$ cat src/rtl/gray_arb_pkg.sv
// Shared types for the two-requester Gray-conversion arbiter.
// The round-robin feature is enabled by the GRAY_ARB_RR_EN macro (see gray_conv_arbiter).
package gray_arb_pkg;

    localparam int WIDTH_DEF = 4;

    typedef logic req_id_t;

    typedef enum logic {
        EMPTY = 1'b0,
        FULL  = 1'b1
    } out_state_t;

endpackage

$ cat src/rtl/gray_enc.sv
// Combinational binary-to-Gray encoder: each bit XORs with its upper neighbour,
// the MSB passes through (shifting in a zero covers the MSB and the WIDTH=1 case).
module gray_enc #(
    parameter int WIDTH = 4
) (
    input  logic [WIDTH-1:0] i_bin,
    output logic [WIDTH-1:0] o_gray
);

    always_comb begin
        o_gray = i_bin ^ (i_bin >> 1);
    end

endmodule

$ cat src/rtl/gray_conv_arbiter.sv
// Two requesters share one binary-to-Gray encoder; the registered result carries the winner's ID.
// Define GRAY_ARB_RR_EN for round-robin arbitration; otherwise req0 has fixed priority.
module gray_conv_arbiter
    import gray_arb_pkg::*;
#(
    parameter int WIDTH = WIDTH_DEF
) (
    input  logic             clk,
    input  logic             rst,
    input  logic             req0_valid,
    input  logic [WIDTH-1:0] req0_bin,
    output logic             req0_ready,
    input  logic             req1_valid,
    input  logic [WIDTH-1:0] req1_bin,
    output logic             req1_ready,
    output logic             out_valid,
    input  logic             out_ready,
    output logic [WIDTH-1:0] out_gray,
    output logic             out_id
);

    // Handshake: a word moves on any cycle where valid and ready are both high;
    // a requester must hold valid and data stable until it sees ready.

    out_state_t       r_state;
    out_state_t       w_state_nxt;
    logic [WIDTH-1:0] r_gray;
    req_id_t          r_id;

    logic             w_can_accept;
    logic             w_grant0;
    logic             w_grant1;
    logic             w_accept;
    req_id_t          w_sel_id;
    logic [WIDTH-1:0] w_sel_bin;
    logic [WIDTH-1:0] w_sel_gray;

`ifdef GRAY_ARB_RR_EN
    req_id_t r_last_grant;

    // On contention the requester that did not win last time goes first.
    always_comb begin
        w_grant0 = req0_valid & (~req1_valid | (r_last_grant == 1'b1));
        w_grant1 = req1_valid & (~req0_valid | (r_last_grant == 1'b0));
    end

    always_ff @(posedge clk) begin
        if (rst) begin
            r_last_grant <= 1'b1;
        end else if (w_accept) begin
            r_last_grant <= w_sel_id;
        end
    end
`else
    always_comb begin
        w_grant0 = req0_valid;
        w_grant1 = req1_valid & ~req0_valid;
    end
`endif

    always_comb begin
        w_can_accept = (r_state == EMPTY) | out_ready;
        req0_ready   = w_grant0 & w_can_accept & ~rst;
        req1_ready   = w_grant1 & w_can_accept & ~rst;
        w_accept     = req0_ready | req1_ready;
        w_sel_id     = w_grant1;
        w_sel_bin    = w_grant1 ? req1_bin : req0_bin;
    end

    gray_enc #(
        .WIDTH (WIDTH)
    ) u_enc (
        .i_bin  (w_sel_bin),
        .o_gray (w_sel_gray)
    );

    always_comb begin
        w_state_nxt = r_state;
        case (r_state)
            EMPTY: if (w_accept) w_state_nxt = FULL;
            FULL: begin
                if (w_accept) begin
                    w_state_nxt = FULL;
                end else if (out_ready) begin
                    w_state_nxt = EMPTY;
                end
            end
            default: w_state_nxt = EMPTY;
        endcase
    end

    always_ff @(posedge clk) begin
        if (rst) begin
            r_state <= EMPTY;
            r_gray  <= '0;
            r_id    <= 1'b0;
        end else begin
            r_state <= w_state_nxt;
            if (w_accept) begin
                r_gray <= w_sel_gray;
                r_id   <= w_sel_id;
            end
        end
    end

    always_comb begin
        out_valid = (r_state == FULL);
        out_gray  = r_gray;
        out_id    = r_id;
    end

endmodule

$ cat config.mk
export PLATFORM = ihp-sg13g2
export DESIGN_NAME = gray_conv_arbiter
export DESIGN_NICKNAME = d
export VERILOG_FILES = /design/src/rtl/gray_arb_pkg.sv /design/src/rtl/gray_enc.sv /design/src/rtl/gray_conv_arbiter.sv
export SDC_FILE = /design/constraint.sdc
export NUM_CORES = 1
export LEC_CHECK = 0
export ABC_AREA = 1
export BUFFER_PORTS_ARGS = -buffer_cell sg13g2_buf_2
export CELL_PAD_IN_SITES_DETAIL_PLACEMENT = 1
export CELL_PAD_IN_SITES_GLOBAL_PLACEMENT = 1
export CORE_AREA = 24 24 87 90
export CTS_CLUSTER_SIZE = 8
export DETAILED_ROUTE_END_ITERATION = 7
export DIE_AREA = 0 0 111 114
export HOLD_SLACK_MARGIN = 0.1
export PLACE_DENSITY = 0.46
export SLEW_MARGIN = 20
export SYNTH_ARGS = -nofsm -noshare
export SYNTH_HDL_FRONTEND = slang
export SYNTH_HIERARCHICAL = 1
export SYNTH_SLANG_ARGS = --single-unit
$ cat constraint.sdc
create_clock -name clk -period 0.95 [get_ports clk]
set_input_delay 0.19 -clock clk [delete_from_list [all_inputs] [get_ports clk]]
set_output_delay 0.19 -clock clk [all_outputs]
set_load 0.1 [all_outputs]
==> impl_metrics.json, run 1 <==
{
  "yosys.area.top_type": "dfrbpq_1",
  "synth_seq_area_share_pct": 40.5,
  "powerDensity_nw_per_um2": 643,
  "cp-end-kind": "output port",
  "grt_pass1_vias": 452,
  "status": "completed",
  "insertion_delay_ns": 0.14,
  "setup_viol": 0,
  "holdPathEnd": "out_id",
  "path_clk_slew_ns": 0.04,
  "netlist-cell-type-count": 16,
  "max_cap_violations": 0,
  "hold_path_class": "in2reg",
  "ys_warn_count": 4,
  "via_per_inst": 4.39,
  "grt_pass1_wl_mm": 2.76,
  "io_buffer_count": 20,
  "worstPathCellList": "buf_2 -> buf_1 -> inv_1 -> nor3_2 -> nand2_2 -> inv_2 -> buf_16",
  "drive_above_1_share_pct": 37.8,
  "cp-startpoint": "req1_valid",
  "ys_ff_latch": 6,
  "slowest_delay_ns": 0.10,
  "fin_area_sq_um": 1140,
  "arrival_ns": 0.70,
  "antenna_found_initial": 0,
  "place_area_sq_um": 1060,
  "crit_fanout": 4,
  "clockBufferDepth": 2,
  "synthCells": 51,
  "fp-row-count": 16,
  "syn2layout_area_growth_pct": 57.0,
  "tapCellCount": 0,
  "relSlewSlack_pct": 91.4,
  "p_leak_uw": 0.165,
  "rr_endpoint": "out_gray[3]",
  "slowest_stage": "nand2_2",
  "r2r_slack_ns": 0.19,
  "synth_area_sq_um": 726,
  "first_pass_iters": 4,
  "grt_max_degree": 8,
  "htreeDepth": 1,
  "hold_ws_ns": 0.284,
  "dieWidth_um": 111,
  "root_buffer": "buf_2",
  "fmax_mhz": 1120,
  "worstPathRequired_ns": 0.76,
  "clock_sinks": 6,
  "ioPinCount": 21,
  "finalCriticalPeriod_ns": 0.890,
  "synth_top_area_share_pct": 40.5,
  "drt-wirelength-per-cell_um": 19.9,
  "drv_fanout": 0,
  "routabilityCongestion": 0.534,
  "drt-initial-drc-count": 19,
  "ant_nets": 0,
  "r2r_start": "out_valid",
  "ir_drop_mv": 2.40,
  "reg2reg_depth": 6,
  "vias": 395,
  "die_y_um": 114,
  "setup.worst_path.class": "in2out",
  "tightest_slew_ns": 0.216,
  "final-max-slew-violation-count": 0,
  "coreArea_sq_um": 3800,
  "hold_viol": 0,
  "start_util_pct": 19.1,
  "place_hpwl_mm": 1.55,
  "synth_area_leaders": "dfrbpq_1 41%, mux2_1 10%, inv_1 6.8%",
  "nets": 104,
  "avgSynthCellArea_sq_um": 14.2,
  "yosysMostFrequentCell": "inv_1",
  "die-area_sq_um": 12700,
  "wirelength_mm": 1.80,
  "cp-start-kind": "input port",
  "worstHoldStart": "rst",
  "period_share_pct": 93.6,
  "n_antenna_cell": 0,
  "cts_buffers": 3,
  "ys.flop_type": "dfrbpq_1",
  "synth_common_cells": "9 x inv_1, 6 x dfrbpq_1, 5 x nand2_1, 5 x nor2b_1",
  "cts_tree": "built",
  "min_delay_path_depth": 3,
  "drc": 0,
  "grt_usage_pct": 2.11,
  "grt-ovfl-total": 0,
  "skew_ns": 0.00239
}
==> worst max path at each step <==
stage | to | slack [ns] | cells past startpoint
6_report | req1_ready | 0.06 | 7
5_1_grt | req1_ready | -0.001 | 7
4_1_cts | req0_ready | 0.03 | 7
3_5_place_dp | out_gray[1] | -0.10 | 7
3_3_place_gp | out_gray[1] | -0.10 | 7
2_1_floorplan | out_id | 0.02 | 5
==> per-layer routing <==
metal	routed length [um]	vias up	track usage [%]	part of all wire [%]
Metal2	953	163	5.17	53
Metal1	-	230	-	-
Metal3	831	2	3.50	46
Metal5	0	-	0	0
Metal4	10	0	0	0.56
==> critical path, delay by kind of cell <==
kind	cells	cell delay (ns)
buf+inv	5	0.32
simple gates	2	0.18
==> area by class of cell <==
type                    count  area, sq um
fillers                   293         2660
multi-input cells          34          372
repair buffers             31          341
flip-flops and latches      6          296
inverters                   9         52.6
tie cells                   6         43.5
clock buffers               4         34.5
==> per-stage QoR <==
stage / worst slack (ns) / total power, uW / instances / setup TNS [ns] / util (%)
detailed placement: -0.101 / 602 / 80 / -0.290 / 27.8
global placement: -0.101 / 601 / 80 / -0.268 / 27.8
global route: -0.00116 / 776 / 90 / -0.00116 / 30.0
floorplan: 0.0219 / 533 / 56 / 0 / -
CTS: 0.0251 / 739 / 84 / 0 / 28.7
finish: 0.0605 / 733 / 90 / 0 / 30.0
==> report_power, final <==
part	internal [uW]	switching (uW)	total (uW)
logic	88.8	138	227
registers	367	5.65	373
clock network	73.8	59.5	133
==> logic make-up (layout without fill, tap and decap cells) <==
group           Yosys count  after routing  share of synthesized area [%]
mux                       4              4                           10.0
xor+xnor                  3              3                           6.00
compound gates            1              1                           1.25
buf+inv                  10             44                           7.75
flops                     6              6                           40.5
simple gates             26             26                           33.5
other cells               1              6                           1.00
==> sequential cells by signal, summed over array words and instances (netlist names) <==
signal,count
out_valid,1
out_gray,4
out_id,1
==> cells in the final DEF, fill, tap and decap left out, types with 2 or more instances in the layout <==
cell and n:
nand3_1 4, mux2_1 4, nor2_1 2, nor2b_1 5, dfrbpq_1 5, tiehi 6, inv_1 7, inv_2 2
nand2b_1 4, xor2_1 3, buf_16 2, nand2_2 4, nand2_1 4, buf_2 21, buf_1 11
==> what timing repair did <==
item                                    4_1_cts  5_1_grt
hold buffers                                  0        0
resized for setup                             0        1
endpoints found under the setup margin        0        4
setup buffers                                 0        6
Note: power is estimated with default switching activity, not from simulation.
==> run 2: changes to the inputs <==
CORE_AREA = 18 18 81 84   (was 24 24 87 90)
DIE_AREA = 0 0 99 102   (was 0 0 111 114)
MAX_ROUTING_LAYER = Metal4   (was unset)
==> impl_metrics.json, run 2 (synthesis results as in run 1) <==
{
  "status": "completed",
  "pre_cts_ws_ns": -0.0972,
  "clockBufferDepth": 2,
  "slowest_stage": "nand2_2",
  "p_leak_uw": 0.178,
  "first_pass_iters": 2,
  "start_util_pct": 18.1,
  "die-area_sq_um": 10100,
  "wirelength_mm": 1.58,
  "setup_viol": 0,
  "ant_nets": 0,
  "worstPathRequired_ns": 0.76,
  "clock_sinks": 6,
  "power_uw": 731,
  "hold_ws_ns": 0.283,
  "drv_fanout": 0,
  "dieWidth_um": 99,
  "via_per_inst": 4.43,
  "max_cap_violations": 0,
  "tightest_slew_ns": 0.215,
  "arrival_ns": 0.70,
  "drt-initial-drc-count": 23,
  "holdBufCountCts": 0,
  "cp-end-kind": "output port",
  "coreArea_sq_um": 4010,
  "place_area_sq_um": 1060,
  "fillCellCount": 320,
  "vias": 385,
  "setup_ws_ns": 0.0648,
  "fin_area_sq_um": 1110,
  "n_antenna_cell": 0,
  "antenna_found_initial": 0,
  "final-max-slew-violation-count": 0,
  "largest_reg_flops": 4,
  "layout.cells.most_common": "buf_2",
  "drt-wirelength-per-cell_um": 18.2,
  "tapCellCount": 0,
  "cts_tree": "built",
  "hold_viol": 0,
  "final_cell_mix": "21 x buf_2, 9 x buf_1, 7 x inv_1, 6 x tiehi",
  "crit_family": "buffers and inverters",
  "insertion_delay_ns": 0.14,
  "powerDensity_nw_per_um2": 658,
  "crit_fanout": 4,
  "path_clk_slew_ns": 0.04,
  "drive_above_1_share_pct": 37.9,
  "htreeDepth": 1,
  "period_share_pct": 93.2,
  "grt-ovfl-total": 0,
  "relSlewSlack_pct": 91.4,
  "io_buffer_count": 20,
  "slowest_delay_ns": 0.10,
  "cp-start-kind": "input port",
  "hold_path_class": "in2reg",
  "path_buf_inv": 5,
  "ir_drop_mv": 1.32,
  "die_y_um": 102,
  "grt_max_degree": 8,
  "grt_pass1_wl_mm": 2.69,
  "routabilityCongestion": 0.623,
  "fp-row-count": 17,
  "finalCriticalPeriod_ns": 0.885,
  "cts_buffers": 3,
  "drc": 0,
  "nets": 101,
  "grt_usage_pct": 3.40,
  "worstPathCellList": "buf_2 -> buf_1 -> inv_1 -> nor3_2 -> nand2_2 -> inv_2 -> buf_16",
  "syn2layout_area_growth_pct": 53.0,
  "root_buffer": "buf_2",
  "utilization_pct": 27.7,
  "setup.worst_path.class": "in2out",
  "skew_ns": 0.00130,
  "grt_pass1_vias": 475,
  "fmax_mhz": 1130,
  "ioPinCount": 21
}
## run 2: changes by cell type in the layout (fill, tap and decap cells not counted), sizes merged
cell  previous run  this run
buf             35        32
## run 2: power by group
group          total [uW]  switching [uW]  internal (uW)
clock network         136            61.7           73.9
registers             373            5.85            367
logic                 222             136           86.2
## run 2: area by class of cell
type                            count  area (sq um)  area share, %
Tie cell                            6          43.5           3.92
Multi-Input combinational cell     34           372           33.5
Sequential cell                     6           296           26.6
Clock buffer                        4          34.5           3.10
Timing Repair Buffer               28           312           28.1
Inverter                            9          52.6           4.74
## run 2: worst paths after layout
path                                 start  slack [ns]  cells past startpoint          end
worst max register to register   out_valid        0.21                      6  out_gray[2]
worst max-delay path            req1_valid        0.06                      7   req1_ready
worst min-delay path                   rst        0.28                      3       out_id
worst min register to register      out_id        0.32                      2       out_id
## run 2: repair_timing
item	in CTS	in global routing
setup buffers	0	2
gates resized for setup	0	1
endpoints found under the setup margin	0	2
hold endpoints to repair	0	0
## run 2: metal layers
metal	GRT usage (%)	wire, um	share of wire (%)	up-vias
Metal1	-	-	-	225
Metal2	6.06	825	52	160
Metal3	3.98	756	48	0
Metal4	0	0	0	0
Metal5	-	0	0	-
## run 2: tightest hold or removal path, cell delays in order
cell	delay, ns
buf_2	0.07
buf_1	0.09
nor2_1	0.04
## run 2: metrics by stage
stage | instances | setup TNS (ns)
floorplan | 56 | 0
global placement | 81 | -0.188
detailed placement | 81 | -0.279
CTS | 85 | 0
global route | 87 | -0.00103
finish | 87 | 0
